File: config.mk
export PLATFORM = ihp-sg13g2
export DESIGN_NAME = inst_decoder
export DESIGN_NICKNAME = d
export VERILOG_FILES = /design/src/rtl/lite16_pkg.sv /design/src/rtl/inst_decoder_scoreboard.sv /design/src/rtl/inst_decoder.sv
export SDC_FILE = /design/constraint.sdc
export NUM_CORES = 1
export LEC_CHECK = 0
export ABC_CLOCK_PERIOD_IN_PS = 1200
export CAP_MARGIN = 5
export CORE_MARGIN = 20
export CORE_UTILIZATION = 40
export DETAILED_ROUTE_END_ITERATION = 10
export DONT_BUFFER_PORTS = 1
export GPL_TIMING_DRIVEN = 0
export SKIP_LAST_GASP = 1
export SLEW_MARGIN = 5
export SYNTH_ARGS = -nofsm -noshare
export SYNTH_HDL_FRONTEND = slang
export SYNTH_SLANG_ARGS = --single-unit
File: constraint.sdc
create_clock -name clk -period 1.2 [get_ports clk]
set_input_delay 0.18 -clock clk [delete_from_list [all_inputs] [get_ports clk]]
set_output_delay 0.18 -clock clk [all_outputs]
set_load 0.02 [all_outputs]
File: src/rtl/lite16_pkg.sv
// LITE-16 shared decode constants and the decoded-bundle type.
// Used by inst_decoder and reg_scoreboard.
package lite16_pkg;

    localparam int unsigned NREGS = 8;

    localparam logic [1:0] CLS_R   = 2'b00;
    localparam logic [1:0] CLS_I   = 2'b01;
    localparam logic [1:0] CLS_BR  = 2'b10;
    localparam logic [1:0] CLS_MEM = 2'b11;

    localparam logic [2:0] OP_ADD = 3'd0;
    localparam logic [2:0] OP_SUB = 3'd1;
    localparam logic [2:0] OP_AND = 3'd2;
    localparam logic [2:0] OP_OR  = 3'd3;
    localparam logic [2:0] OP_XOR = 3'd4;
    localparam logic [2:0] OP_SHL = 3'd5;
    localparam logic [2:0] OP_SHR = 3'd6;
    localparam logic [2:0] OP_CAT = 3'd7;

    localparam logic [1:0] CMP_EQ  = 2'b00;
    localparam logic [1:0] CMP_LT  = 2'b01;
    localparam logic [1:0] CMP_GT  = 2'b10;
    localparam logic [1:0] CMP_ALW = 2'b11;

    localparam logic [2:0] MEM_LD   = 3'b000;
    localparam logic [2:0] MEM_ST   = 3'b001;
    localparam logic [2:0] MEM_HALT = 3'b111;

    typedef struct packed {
        logic [1:0]  cls;
        logic [2:0]  codeop;
        logic        ri;
        logic [2:0]  rd;
        logic [2:0]  rs1;
        logic [2:0]  rs2;
        logic [15:0] imm;
        logic        we;
        logic        load;
        logic        store;
        logic        illegal;
    } dec_t;

    function automatic logic [15:0] sext6(input logic [5:0] v);
        return {{10{v[5]}}, v};
    endfunction

    function automatic logic [15:0] sext5(input logic [4:0] v);
        return {{11{v[4]}}, v};
    endfunction

endpackage

File: src/rtl/inst_decoder_scoreboard.sv
// Pending-write scoreboard: one bit per register, set on issue,
// cleared on writeback; a same-cycle set beats the clear.
module reg_scoreboard
    import lite16_pkg::*;
(
    input  logic       clk,
    input  logic       rst_n,
    input  logic       set_i,
    input  logic [2:0] set_rd_i,
    input  logic       clr_i,
    input  logic [2:0] clr_rd_i,
    input  logic [2:0] rd1_addr_i,
    input  logic [2:0] rd2_addr_i,
    output logic       rd1_o,
    output logic       rd2_o
);

    logic [NREGS-1:0] pend_q, pend_d;

    // Next pending vector: clear first so a set of the same bit wins
    always_comb begin
        pend_d = pend_q;
        if (clr_i) pend_d[clr_rd_i] = 1'b0;
        if (set_i) pend_d[set_rd_i] = 1'b1;
    end

    // Pending vector register
    always_ff @(posedge clk or negedge rst_n) begin
        if (!rst_n) pend_q <= '0;
        else        pend_q <= pend_d;
    end

    assign rd1_o = pend_q[rd1_addr_i];
    assign rd2_o = pend_q[rd2_addr_i];

endmodule

File: src/rtl/inst_decoder.sv
// LITE-16 registered decode stage with RAW hazard stall.
// Macro DECODE_SCOREBOARD_EN enables the scoreboard/hazard logic.
module inst_decoder
    import lite16_pkg::*;
(
    input  logic        clk,
    input  logic        rst_n,
    input  logic        in_valid,
    input  logic [15:0] in_instr,
    output logic        in_ready,
    output logic        out_valid,
    input  logic        out_ready,
    output logic [1:0]  out_class,
    output logic [2:0]  out_codeop,
    output logic        out_ri,
    output logic [2:0]  out_rd,
    output logic [2:0]  out_rs1,
    output logic [2:0]  out_rs2,
    output logic [15:0] out_imm,
    output logic        out_we,
    output logic        out_load,
    output logic        out_store,
    output logic        out_illegal,
    input  logic        flush,
    input  logic        wb_valid,
    input  logic [2:0]  wb_rd,
    output logic        halted
);

    dec_t dec_d, dec_q;
    logic out_valid_q, halted_q;
    logic use_rs1, use_rs2, is_halt, bad;
    logic hazard, in_fire;

    // Split the instruction word into the decoded bundle
    always_comb begin
        dec_d     = '0;
        dec_d.cls = in_instr[15:14];
        use_rs1   = 1'b0;
        use_rs2   = 1'b0;
        is_halt   = 1'b0;
        bad       = 1'b0;
        unique case (in_instr[15:14])
            CLS_R: begin
                dec_d.codeop = in_instr[13:11];
                dec_d.rd     = in_instr[10:8];
                dec_d.rs1    = in_instr[7:5];
                dec_d.rs2    = in_instr[4:2];
                dec_d.we     = 1'b1;
                use_rs1      = 1'b1;
                use_rs2      = 1'b1;
                bad          = |in_instr[1:0];
            end
            CLS_I: begin
                dec_d.codeop = {2'b00, ~in_instr[13]};
                dec_d.ri     = 1'b1;
                dec_d.rd     = in_instr[10:8];
                dec_d.rs1    = in_instr[10:8];
                dec_d.imm    = {8'h00, in_instr[7:0]};
                dec_d.we     = 1'b1;
                use_rs1      = 1'b1;
                bad          = |in_instr[12:11];
            end
            CLS_BR: begin
                dec_d.codeop = {1'b0, in_instr[13:12]};
                dec_d.rs1    = in_instr[11:9];
                dec_d.rs2    = in_instr[8:6];
                dec_d.imm    = sext6(in_instr[5:0]);
                use_rs1      = in_instr[13:12] != CMP_ALW;
                use_rs2      = in_instr[13:12] != CMP_ALW;
            end
            CLS_MEM: begin
                dec_d.codeop = OP_ADD;
                case (in_instr[13:11])
                    MEM_LD: begin
                        dec_d.rd   = in_instr[10:8];
                        dec_d.rs1  = in_instr[7:5];
                        dec_d.imm  = sext5(in_instr[4:0]);
                        dec_d.we   = 1'b1;
                        dec_d.load = 1'b1;
                        use_rs1    = 1'b1;
                    end
                    MEM_ST: begin
                        dec_d.rs2   = in_instr[10:8];
                        dec_d.rs1   = in_instr[7:5];
                        dec_d.imm   = sext5(in_instr[4:0]);
                        dec_d.store = 1'b1;
                        use_rs1     = 1'b1;
                        use_rs2     = 1'b1;
                    end
                    MEM_HALT: is_halt = 1'b1;
                    default:  bad = 1'b1;
                endcase
            end
        endcase
        if (bad) begin
            dec_d         = '0;
            dec_d.cls     = in_instr[15:14];
            dec_d.illegal = 1'b1;
            use_rs1       = 1'b0;
            use_rs2       = 1'b0;
        end
    end

`ifdef DECODE_SCOREBOARD_EN
    logic sb_set, pend1, pend2, fwd1, fwd2;

    assign sb_set = out_valid_q && out_ready && dec_q.we && !flush;

    reg_scoreboard u_sb (
        .clk        (clk),
        .rst_n      (rst_n),
        .set_i      (sb_set),
        .set_rd_i   (dec_q.rd),
        .clr_i      (wb_valid),
        .clr_rd_i   (wb_rd),
        .rd1_addr_i (dec_d.rs1),
        .rd2_addr_i (dec_d.rs2),
        .rd1_o      (pend1),
        .rd2_o      (pend2)
    );

    // The bundle sitting in the output register is not yet in the
    // scoreboard, so compare against it directly
    assign fwd1   = out_valid_q && dec_q.we && (dec_q.rd == dec_d.rs1);
    assign fwd2   = out_valid_q && dec_q.we && (dec_q.rd == dec_d.rs2);
    assign hazard = in_valid && ((use_rs1 && (pend1 || fwd1))
                              || (use_rs2 && (pend2 || fwd2)));
`else
    logic unused_cfg;
    assign unused_cfg = ^{wb_valid, wb_rd, use_rs1, use_rs2};
    assign hazard     = 1'b0;
`endif

    assign in_ready = !halted_q && !hazard && (!out_valid_q || out_ready);
    assign in_fire  = in_valid && in_ready;

    // One-entry output register, halt latch and flush squash
    always_ff @(posedge clk or negedge rst_n) begin
        if (!rst_n) begin
            dec_q       <= '0;
            out_valid_q <= 1'b0;
            halted_q    <= 1'b0;
        end else if (flush) begin
            out_valid_q <= 1'b0;
            halted_q    <= 1'b0;
        end else if (in_fire) begin
            dec_q       <= dec_d;
            out_valid_q <= 1'b1;
            if (is_halt) halted_q <= 1'b1;
        end else if (out_ready) begin
            out_valid_q <= 1'b0;
        end
    end

    assign out_valid   = out_valid_q;
    assign halted      = halted_q;
    assign out_class   = dec_q.cls;
    assign out_codeop  = dec_q.codeop;
    assign out_ri      = dec_q.ri;
    assign out_rd      = dec_q.rd;
    assign out_rs1     = dec_q.rs1;
    assign out_rs2     = dec_q.rs2;
    assign out_imm     = dec_q.imm;
    assign out_we      = dec_q.we;
    assign out_load    = dec_q.load;
    assign out_store   = dec_q.store;
    assign out_illegal = dec_q.illegal;

endmodule

Word level (Yosys, flattened, before mapping)
Index checks and enable logic that the tools add are counted.
{ "totals": {"register_bits": 37, "in_bits": 25} }
{ "op_classes": {"n_eq_ne": 5, "mux": 25, "n_bitwise": 2, "n_reduce_logical": 17} }
{ "ops": {"columns": ["op", "n"], "rows": [
  ["16-bit one-hot mux with 3 select lines", 1],
  ["33-bit 2-to-1 mux", 1],
  ["3-bit one-hot mux with 4 select lines", 2],
  ["16-bit 2-to-1 mux", 1],
  ["1-bit 2-to-1 mux", 11],
  ["3-bit 2-to-1 mux", 3],
  ["3-bit one-hot mux with 3 select lines", 1],
  ["2-bit OR reduction", 4],
  ["3-bit one-hot mux with 2 select lines", 1],
  ["2-bit == test, second input constant", 2],
  ["2-bit 2-to-1 mux", 2],
  ["2-bit AND reduction", 2],
  ["2-bit nonzero test", 2],
  ["3-bit by 1-bit == test with 1-bit output, second input constant", 1],
  ["3-bit == test, second input constant", 1],
  ["3-bit zero test", 1],
  ["1-bit one-hot mux with 3 select lines", 1],
  ["3-bit nonzero test", 1],
  ["3-bit OR reduction", 1],
  ["2-bit by 1-bit == test with 1-bit output, second input constant", 1],
  ["1-bit logical AND", 2],
  ["1-bit zero test", 2],
  ["2-bit zero test", 1],
  ["1-bit NOT", 2],
  ["other kinds (2)", 2]
]} }

Logic depth before layout (Yosys ltp)
Gate-level depths: netlist of the first run.
{ "logic_depth": {"depth_word": 6, "depth_mapped": 7, "mapped_depth_nobuf": 4} }

Worst setup path after synthesis of the first run
No wires, ideal clock.
{ "synth_timing": {"path_type": "flip-flop to flip-flop", "from": "reg out_valid_q, in the netlist out_valid", "to": "reg dec_q, in the netlist out_illegal", "setup_time_ns": 0.123, "t_arrival_ns": 0.963, "t_required_ns": 1.077, "setup_slack_ns": 0.113, "stages_incl_launch_ff": 5, "n_path_buf": 1, "period_less_slack_ns": 1.087, "path_cell_list": "dfrbpq_1 > nor2b_2 > nor4_2 > buf_8 > mux2_2"} }
{ "synth_via": {"elab_chain_len": 5} }
{ "synth_lines": {"columns": ["element", "line_no", "source"], "rows": [
  ["start: declaration", "inst_decoder.sv:31", "logic out_valid_q, halted_q;"],
  ["start signal: assignment", "inst_decoder.sv:142", "out_valid_q <= 1'b0;"],
  ["start signal: assignment", "inst_decoder.sv:145", "out_valid_q <= 1'b0;"],
  ["start signal: assignment", "inst_decoder.sv:149", "out_valid_q <= 1'b1;"],
  ["1-bit zero test", "inst_decoder.sv:135", "assign in_ready = !halted_q && !hazard && (!out_valid_q || out_ready);"],
  ["1-bit logical OR", "inst_decoder.sv:135", null],
  ["1-bit logical AND", "inst_decoder.sv:135", null],
  ["1-bit logical AND", "inst_decoder.sv:136", "assign in_fire = in_valid && in_ready;"],
  ["2-bit AND reduction (no source line)", null, null],
  ["end signal: assignment", "inst_decoder.sv:141", "dec_q <= '0;"],
  ["end signal: assignment", "inst_decoder.sv:148", "dec_q <= dec_d;"],
  ["end: declaration", "inst_decoder.sv:30", "dec_t dec_d, dec_q;"]
]} }
Every way passes these cells.
A chain may end at the register's enable or synchronous reset.

Worst setup path in the final report of the first run
{ "layout_timing": {"from": "reg out_valid_q, in the netlist out_valid", "to": "reg dec_q, in the netlist out_codeop[2]"} }
Same word-level chain as after synthesis.

==> metrics, run 1 <==
proportion of layout cells with a drive suffix above 1 15.9%; final hold viol count 0; final slew viol count 0; number of antenna diodes 0; Die ar. 0.0161 sq mm; Post-Route Utilization 46.6%; largest net degree at the start of global routing 31; Worst R2R Setup Slack 0.09 ns; Die X 127 microns; Layout Cells excl Fill 214; number of global-route vias before repair 1,371; Yosys reg bits 30; filler cell count 445; root buf cell buf_4; number of remaining DRC errors 0; Hold Crit Class input port to asynchronous set/reset pin; CP peak stage delay 0.21 ns; final WL 6700 microns; yosys warns 1; Power Total 2.36 mW; core area 0.00719 sq mm; wire length on Metal4 67 microns; Setup crit start kind flip-flop; worst vdd ir 2.89 mV; initial antenna violation count 0; Synthesized Nets 214; TritonCTS clock tree done; Setup crit start out_valid$_DFFE_PN0P_; worst path arrival time 1.20 ns; Worst-Margin Slew 0.206 ns; Setup violations, final 0; sequential power share 67.8%; Power Dens Cells 705 mW/mm^2; worst relative slew slack 91.8%; Place WS -0.242 ns; Post-Syn Instances 189; register area share after synthesis 48.9%; clk_skew 0.00277 ns; f_max 903 MHz; CP dominant cell by count buf_8; slowest stage cell on the critical path dfrbpq_2; max-fanout violation count 0; Clock Sinks 30; min Tclk post-route 1.11 ns; crit share post-route 92.2%; internal power 1.89 mW; final setup margin 0.0931 ns; Syn Std Cell Area 0.00301 sq mm; Layout Nets 239; n_taps 0; H-tree depth 3; CP cell instances nor2b_2, nor4_2, buf_8, buf_8, buf_16, nand4_1, o21ai_1; port buffer count 0; CP Max Fanout 8; worst r2r src out_valid$_DFFE_PN0P_; IO Pins 63; endpoint class of the critical path flip-flop; routability congestion estimate 0.500; FF-to-FF End out_codeop[2]$_DFFE_PN0P_; end of the critical path out_codeop[2]$_DFFE_PN0P_; grt ovf 0; wire per inst 31.3 microns; WS Path Type flip-flop to flip-flop; Vias per Instance 6.36; initial drt markers 88; Area growth, synth to finish 11.5%; maxcap violations 0; clock buffer depth 2; die height 127 microns; mean post-synth cell area 15.9 sq um; post-route ant nets 0; Final HPWL DP 5260 microns; first-pass GRT wire length 9940 microns; Reg2Reg Depth 7; Switching Power 0.474 mW; total number of vias 1,362; Clk pin slew, worst setup/hold paths 0.04 ns; Clock Power Share 21.8%; outcome finished, final reports clean; Lkg Pwr 254 nW; Clk Latency, worst-skew pair 0.22 ns; Rows 22; Initial Util 41.8%; drt first pass iters 4; hold buffer count at CTS 0; Metal3 wire length 2970 microns; Cell Count Post-Placement 201; Inserted Clock Buffers 9; wire length on Metal2 3660 microns; combinational power share 10.5%; synth unique cells 26; Switching Share 20.1%; CP required 1.29 ns; Total GRT Usage 6.00%
## cells in the final DEF, fill, tap and decap left out
cell type | synthesis | layout
or3_1 | 3 | 3
a22oi_1 | 5 | 5
nand2b_1 | 7 | 7
a21oi_1 | 8 | 7
buf_1 | 12 | 17
buf_2 | 3 | 7
a21oi_2 | 0 | 1
nor4_2 | 1 | 1
nor2b_2 | 1 | 1
buf_8 | 3 | 5
nor2b_1 | 5 | 5
nor3_1 | 2 | 2
dfrbpq_2 | 0 | 2
a21o_1 | 3 | 3
o21ai_1 | 26 | 26
nor2_1 | 11 | 11
dfrbpq_1 | 30 | 28
and2_1 | 8 | 8
inv_1 | 8 | 10
mux2_2 | 3 | 3
mux2_1 | 5 | 5
buf_16 | 0 | 1
nand3_1 | 2 | 2
buf_4 | 1 | 12
and4_1 | 3 | 3
nand4_1 | 4 | 4
nand2_1 | 31 | 31
or4_2 | 1 | 1
a221oi_1 | 3 | 3
## registers in the layout, summed over array words and instances, names as in the netlist
name / cells
out_load: 1
out_class: 2
out_rs1: 3
out_imm: 9
out_codeop: 3
halted: 1
out_valid: 1
out_ri: 1
out_rd: 3
out_store: 1
out_illegal: 1
out_we: 1
out_rs2: 3
## metrics by stage
step | hold WS [ns] | setup TNS, ns | cell area, sq um
2_1_floorplan | 0.277 | 0 | 3010
3_3_place_gp | 0.287 | -0.932 | 3010
3_5_place_dp | 0.292 | -3.91 | 3090
4_1_cts | 0.0505 | -0.00144 | 3280
5_1_grt | 0.0318 | -0.00154 | 3350
6_report | 0.0562 | 0 | 3350
## how the worst min path moves through the flow
stage | startpoint | slack (ns) | end | cells after the start
finish | rst_n | 0.06 | out_rs2[1]$_DFFE_PN0P_ | 0
global route | rst_n | 0.03 | out_ri$_DFFE_PN0P_ | 0
CTS | in_instr[2] | 0.05 | out_imm[2]$_DFFE_PN0P_ | 2
detailed placement | in_instr[2] | 0.29 | out_imm[2]$_DFFE_PN0P_ | 2
global placement | in_instr[2] | 0.29 | out_imm[2]$_DFFE_PN0P_ | 2
floorplan | rst_n | 0.28 | halted$_DFFE_PN0P_ | 0
## power by group through the flow
stage / logic (mW) / clock network [mW] / registers (mW)
2_1_floorplan: 0.180 / 0 / 1.59
3_3_place_gp: 0.212 / 0 / 1.62
3_5_place_dp: 0.223 / 0 / 1.62
4_1_cts: 0.235 / 0.525 / 1.61
5_1_grt: 0.274 / 0.565 / 1.62
6_report: 0.247 / 0.514 / 1.60
## worst max-delay path: cells and delay by family, from the launching register on
| kind | cells | cell delay (ns) |
|---|---|---|
| simple gates | 3 | 0.40 |
| buf+inv | 3 | 0.28 |
| flops | 1 | 0.21 |
| compound gates | 1 | 0.07 |
## routing by layer
metal   share of wire (%)  GRT usage (%)  vias to the layer above
Metal5                  0              0                        -
Metal1                  -              -                      721
Metal3                 44           9.57                       16
Metal4                1.0              0                        0
Metal2                 55           15.1                      625
## synth_stat cells, drive strengths merged
cell / instances / area share [%]
a21o: 3 / 1.3
nor3: 2 / 0.60
inv: 8 / 1.4
nor2: 11 / 2.7
nor4: 1 / 0.72
a21oi: 8 / 2.4
dfrbpq: 30 / 49
nand2: 31 / 7.5
nand4: 4 / 1.4
a221oi: 3 / 1.4
mux2: 8 / 5.0
o21ai: 26 / 7.8
or4: 1 / 0.54
buf: 19 / 6.6
a22oi: 5 / 1.8
or3: 3 / 1.3
and4: 3 / 1.4
and2: 8 / 2.4
nand2b: 7 / 2.1
nand3: 2 / 0.60
nor2b: 6 / 1.9
## area by class of cell
cell class	instances	area, sq um	area share, %
clock buffers	9	131	3.90
flip-flops and latches	30	1470	44.0
repair buffers	15	200	5.96
clock inverters	2	10.9	0.325
multi-input cells	132	1300	38.8
inverters	8	43.5	1.30
plain buffers	18	194	5.79
## timing repair
item,in CTS,in global routing
endpoints found under the hold margin,0,0
setup endpoints to repair,22,18
gates resized for setup,11,11
pin swaps,0,2
setup buffers,1,2
## logic make-up (layout without fill, tap and decap cells)
kind of cell | count (synthesis) | in the layout | share of synthesized area [%]
AND/OR/NAND/NOR | 79 | 79 | 23.2
AO/OA/AOI/OAI | 45 | 45 | 14.8
flip-flops | 30 | 30 | 48.9
buffers and inverters | 27 | 52 | 8.09
multiplexers | 8 | 8 | 5.01
No activity file was read; power rests on OpenSTA's default activity.
==> inputs of run 2 (changes only) <==
Settings changed: CTS_BUF_LIST set to sg13g2_buf_2 sg13g2_buf_4 sg13g2_buf_8, PLACE_DENSITY set to 0.6.
==> run 2 against run 1 <==
Flip-flop and latch count unchanged. Highest routed layer unchanged. Sequential power about the same. Total power about the same. First-iteration DRC count decreased by 11%. Combinational power about the same. Via count increased by 1.2%. Fmax decreased by 2.6%. Clock skew increased by 0.0018 ns.
==> metrics, run 2 (synthesis gave the netlist of run 1 again) <==
Die X 127 microns; worst r2r src out_valid$_DFFE_PN0P_; Rows 22; Clk Latency, worst-skew pair 0.22 ns; Lkg Pwr 253 nW; initial drt markers 78; min Tclk post-route 1.14 ns; n_taps 0; outcome finished, final reports clean; Area growth, synth to finish 11.2%; root buf cell buf_4; core area 0.00719 sq mm; port buffer count 0; TritonCTS clock tree done; drt first pass iters 4; Largest register FFs 9; slowest stage cell on the critical path dfrbpq_2; max-fanout violation count 0; final slew viol count 0; CP required 1.30 ns; Worst R2R Setup Slack 0.06 ns; Worst-Margin Slew 0.232 ns; final hold viol count 0; Clock Sinks 30; Setup crit start kind flip-flop; worst path arrival time 1.23 ns; total negative setup slack 0 ns; die height 127 microns; clock buffer depth 2; commonest non-fill, non-tap cells in the layout nand2_1, dfrbpq_1, o21ai_1, buf_1, buf_4; hold buffer count at CTS 0; maxcap violations 0; number of remaining DRC errors 0; Power Dens Cells 707 mW/mm^2; CP dominant cell by count buf_2; Final HPWL DP 5560 microns; Total GRT Usage 6.16%; RSZ-0062 raised after global routing true; Vias per Instance 6.35; worst relative slew slack 90.8%; final WL 6930 microns; crit share post-route 94.7%; proportion of layout cells with a drive suffix above 1 16.1%; endpoint class of the critical path flip-flop; Place WS -0.270 ns; grt ovf 0; final setup margin 0.0633 ns; post-route ant nets 0; Die ar. 0.0161 sq mm; Setup violations, final 0; clk_skew 0.00453 ns; Layout Nets 242; Initial Util 41.8%; routability congestion estimate 0.523; H-tree depth 3; largest net degree at the start of global routing 31; initial antenna violation count 0; number of antenna diodes 0; FF-to-FF End out_imm[4]$_DFFE_PN0P_; Hold Crit Class input port to asynchronous set/reset pin; CP Max Fanout 8; first-pass GRT wire length 10,300 microns; Clk pin slew, worst setup/hold paths 0.04 ns; CP peak stage delay 0.21 ns; WS Path Type flip-flop to flip-flop; f_max 880 MHz; number of global-route vias before repair 1,443; Reg2Reg Depth 8; IO Pins 63; wire per inst 31.9 microns; commonest non-fill, non-tap cell in the layout nand2_1; CP cell instances nor2b_2, or4_2, buf_2, buf_8, buf_2, buf_4, nand2_1, o21ai_1; Inserted Clock Buffers 9; worst vdd ir 4.64 mV; total number of vias 1,378
-- run 2: stage by stage --
step           instances  area, sq um  hold WS (ns)  utilization, %  power, mW
5_1_grt              217         3340        0.0399            46.5       2.45
6_report             217         3340        0.0561            46.5       2.36
4_1_cts              213         3290        0.0569            45.9       2.38
2_1_floorplan        189         3010         0.277               -       1.77
3_3_place_gp         189         3010         0.289            41.8       1.83
3_5_place_dp         201         3090         0.294            43.1       1.85
-- run 2: worst max-delay path by stage --
stage | start | endpoint | depth (start not counted) | slack [ns]
5_1_grt | in_instr[15] | out_rs2[1]$_DFFE_PN0P_ | 10 | -0.002
3_5_place_dp | out_valid$_DFFE_PN0P_ | out_codeop[2]$_DFFE_PN0P_ | 7 | -0.27
3_3_place_gp | out_valid$_DFFE_PN0P_ | out_store$_DFFE_PN0P_ | 5 | -0.11
6_report | out_valid$_DFFE_PN0P_ | out_imm[4]$_DFFE_PN0P_ | 8 | 0.06
4_1_cts | out_valid$_DFFE_PN0P_ | out_codeop[2]$_DFFE_PN0P_ | 7 | 0.007
2_1_floorplan | out_valid$_DFFE_PN0P_ | out_illegal$_DFFE_PN0P_ | 4 | 0.11
-- run 2: area by class of cell --
type,count,area (sq um)
buffer,19,203
clock buffer,9,131
clock inverter,2,10.9
fill,446,3840
inverter,8,43.5
multi-input combinational,132,1300
sequential,30,1470
timing repair buffer,17,183
-- run 2: worst max-delay path, delay by kind of cell, from the launching register on --
kind | cells | cell delay [ns]
AOI/OAI and AO/OA | 1 | 0.05
buffers and inverters | 4 | 0.39
DFF | 1 | 0.21
and+or+nand+nor | 3 | 0.36
-- run 2: power by group --
group | switching (mW) | internal, mW | total [mW]
Clock | 0.234 | 0.278 | 0.512
Combinational | 0.133 | 0.115 | 0.247
Sequential | 0.112 | 1.49 | 1.60
-- run 2: what timing repair did --
item / in CTS / in global routing
setup buffers: 1 / 4
resized for setup: 15 / 5
endpoints found under the setup margin: 23 / 18
pin swaps: 1 / 2
endpoints found under the hold margin: 0 / 0
-- run 2: per-layer routing --
metal | up-vias | wire length, microns | GRT usage, %
Metal4 | 0 | 69 | 0
Metal2 | 641 | 3680 | 15.0
Metal3 | 18 | 3180 | 10.2
Metal1 | 719 | - | -
Metal5 | - | 0 | 0
==> inputs of run 3 (changes only) <==
Settings changed: ABC_CLOCK_PERIOD_IN_PS 1200 to 1250, CAP_MARGIN 5 to not set.
Clock period 1.2 ns to 1.25 ns, I/O delays scaled along.
==> run 3 against run 2 <==
Register-to-register slack improved by 0.02 ns. Hold slack improved by 0.0088 ns. Setup slack improved by 0.019 ns. Clock skew barely moved. Design area fell by 1.1%. Critical path depth fell by 1. Global-route usage did not move. Non-clock buffer count fell by 2. Wire length fell by 0.17%. Critical path type unchanged. Largest cell class unchanged. Largest power group unchanged.
==> metrics, run 3 (synthesis gave the netlist of run 1 again) <==
IO Pins 63; Largest register FFs 9; Vias per Instance 6.32; max-fanout violation count 0; initial antenna violation count 0; CP Max Fanout 8; Die X 127 microns; wire per inst 32.2 microns; Worst R2R Setup Slack 0.08 ns; Initial Util 41.8%; number of antenna diodes 0; Place WS -0.220 ns; first-pass GRT wire length 10,300 microns; Reg2Reg Depth 7; f_max 856 MHz; Layout Cells excl Fill 215; worst path arrival time 1.26 ns; clock buffer depth 2; n_taps 0; RSZ-0062 raised after global routing false; worst relative slew slack 90.8%; initial drt markers 102; grt ovf 0; Worst-Margin Slew 0.232 ns; final slew viol count 0; routability congestion estimate 0.523; total number of vias 1,359; Clock Power Share 21.7%; TritonCTS clock tree done; die height 127 microns; Switching Share 20.2%; CP required 1.34 ns; Setup violations, final 0; commonest non-fill, non-tap cell in the layout nand2_1; slowest stage cell on the critical path dfrbpq_2; proportion of layout cells with a drive suffix above 1 15.3%; Post-Route Utilization 46.0%; FF-to-FF End out_codeop[2]$_DFFE_PN0P_; clk_skew 0.00411 ns; endpoint class of the critical path flip-flop; wire length on Metal2 3690 microns; core area 0.00719 sq mm; largest net degree at the start of global routing 31; drt first pass iters 4; Clk Latency, worst-skew pair 0.22 ns; total negative setup slack 0 ns; hold buffer count at CTS 0; wire length on Metal4 84 microns; root buf cell buf_4; worst r2r src out_valid$_DFFE_PN0P_; Clock Sinks 30; Total GRT Usage 6.16%; Die ar. 0.0161 sq mm; worst vdd ir 4.42 mV; min Tclk post-route 1.17 ns; Lkg Pwr 257 nW; CP peak stage delay 0.21 ns; internal power 1.80 mW; CP cell instances nor2b_2, nor4_2, buf_8, buf_8, buf_2, nand4_1, o21ai_1; Rows 22; sequential power share 68.0%; Metal3 wire length 3110 microns; Final HPWL DP 5560 microns; Area growth, synth to finish 10.0%; CP dominant cell by count buf_8; Clk pin slew, worst setup/hold paths 0.04 ns; maxcap violations 0; H-tree depth 3; Switching Power 0.458 mW; number of global-route vias before repair 1,452; Cell Count Post-Placement 201; Power Dens Cells 684 mW/mm^2; final setup margin 0.0818 ns; Setup crit start kind flip-flop; port buffer count 0; post-route ant nets 0; Design Area, Final 0.00331 sq mm; number of remaining DRC errors 0; WS Path Type flip-flop to flip-flop; combinational power share 10.3%; commonest non-fill, non-tap cells in the layout nand2_1, dfrbpq_1, o21ai_1, buf_1, buf_4; Placed Area 0.00309 sq mm; Inserted Clock Buffers 9; Hold Crit Class input port to asynchronous set/reset pin; crit share post-route 93.5%; final WL 6920 microns; outcome finished, final reports clean; final hold viol count 0; Layout Nets 240
==> run 3: cell types whose count changed in the layout (fill, tap and decap cells not counted), sizes merged <==
cell  delta
buf      -2
==> run 3: final cells by class <==
cell class | count | area [sq um]
Multi-Input combinational cell | 132 | 1290
Inverter | 8 | 43.5
Fill cell | 437 | 3880
Timing Repair Buffer | 15 | 152
Clock inverter | 2 | 10.9
Buffer | 19 | 203
Sequential cell | 30 | 1470
Clock buffer | 9 | 131
==> run 3: repair_timing <==
action                                  CTS  global route
pin swaps                                 0             1
gates resized for setup                  10             6
endpoints found under the setup margin   22            22
setup buffers                             0             3
cloned                                    0             0
==> run 3: how the worst max path moves through the flow <==
stage / startpoint / to / slack, ns / cells past startpoint
2_1_floorplan: out_valid$_DFFE_PN0P_ / out_illegal$_DFFE_PN0P_ / 0.16 / 4
3_5_place_dp: out_valid$_DFFE_PN0P_ / out_codeop[2]$_DFFE_PN0P_ / -0.22 / 7
6_report: out_valid$_DFFE_PN0P_ / out_codeop[2]$_DFFE_PN0P_ / 0.08 / 7
4_1_cts: halted$_DFFE_PN0P_ / out_codeop[2]$_DFFE_PN0P_ / -0.02 / 6
3_3_place_gp: out_valid$_DFFE_PN0P_ / out_store$_DFFE_PN0P_ / -0.06 / 5
5_1_grt: out_valid$_DFFE_PN0P_ / out_codeop[2]$_DFFE_PN0P_ / 0.005 / 7
==> run 3: stage by stage <==
| stage | hold slack [ns] | power, mW |
|---|---|---|
| 5_1_grt | 0.0474 | 2.35 |
| 3_3_place_gp | 0.297 | 1.76 |
| 2_1_floorplan | 0.285 | 1.70 |
| 4_1_cts | 0.0644 | 2.28 |
| 6_report | 0.0649 | 2.26 |
| 3_5_place_dp | 0.302 | 1.78 |
==> run 3: worst max-delay path: cells and delay by family (launching register included) <==
kind | cells | cell delay, ns
AND/OR/NAND/NOR | 3 | 0.41
buffers and inverters | 3 | 0.35
AO/OA/AOI/OAI | 1 | 0.07
flip-flops | 1 | 0.21
==> run 3: power groups by stage <==
stage / Combinational, mW / Clock, mW / Sequential (mW)
after floorplan: 0.172 / 0 / 1.53
after global placement: 0.204 / 0 / 1.56
after detailed placement: 0.220 / 0 / 1.56
after CTS: 0.226 / 0.505 / 1.55
after global routing: 0.254 / 0.544 / 1.55
final: 0.232 / 0.492 / 1.54
==> run 3: routing by layer <==
metal | global-route usage (%) | up-vias | part of all wire (%)
Metal5 | 0 | - | 0.49
Metal4 | 0 | 2 | 1.2
Metal3 | 10.2 | 16 | 45
Metal2 | 15.0 | 626 | 53
Metal1 | - | 715 | -
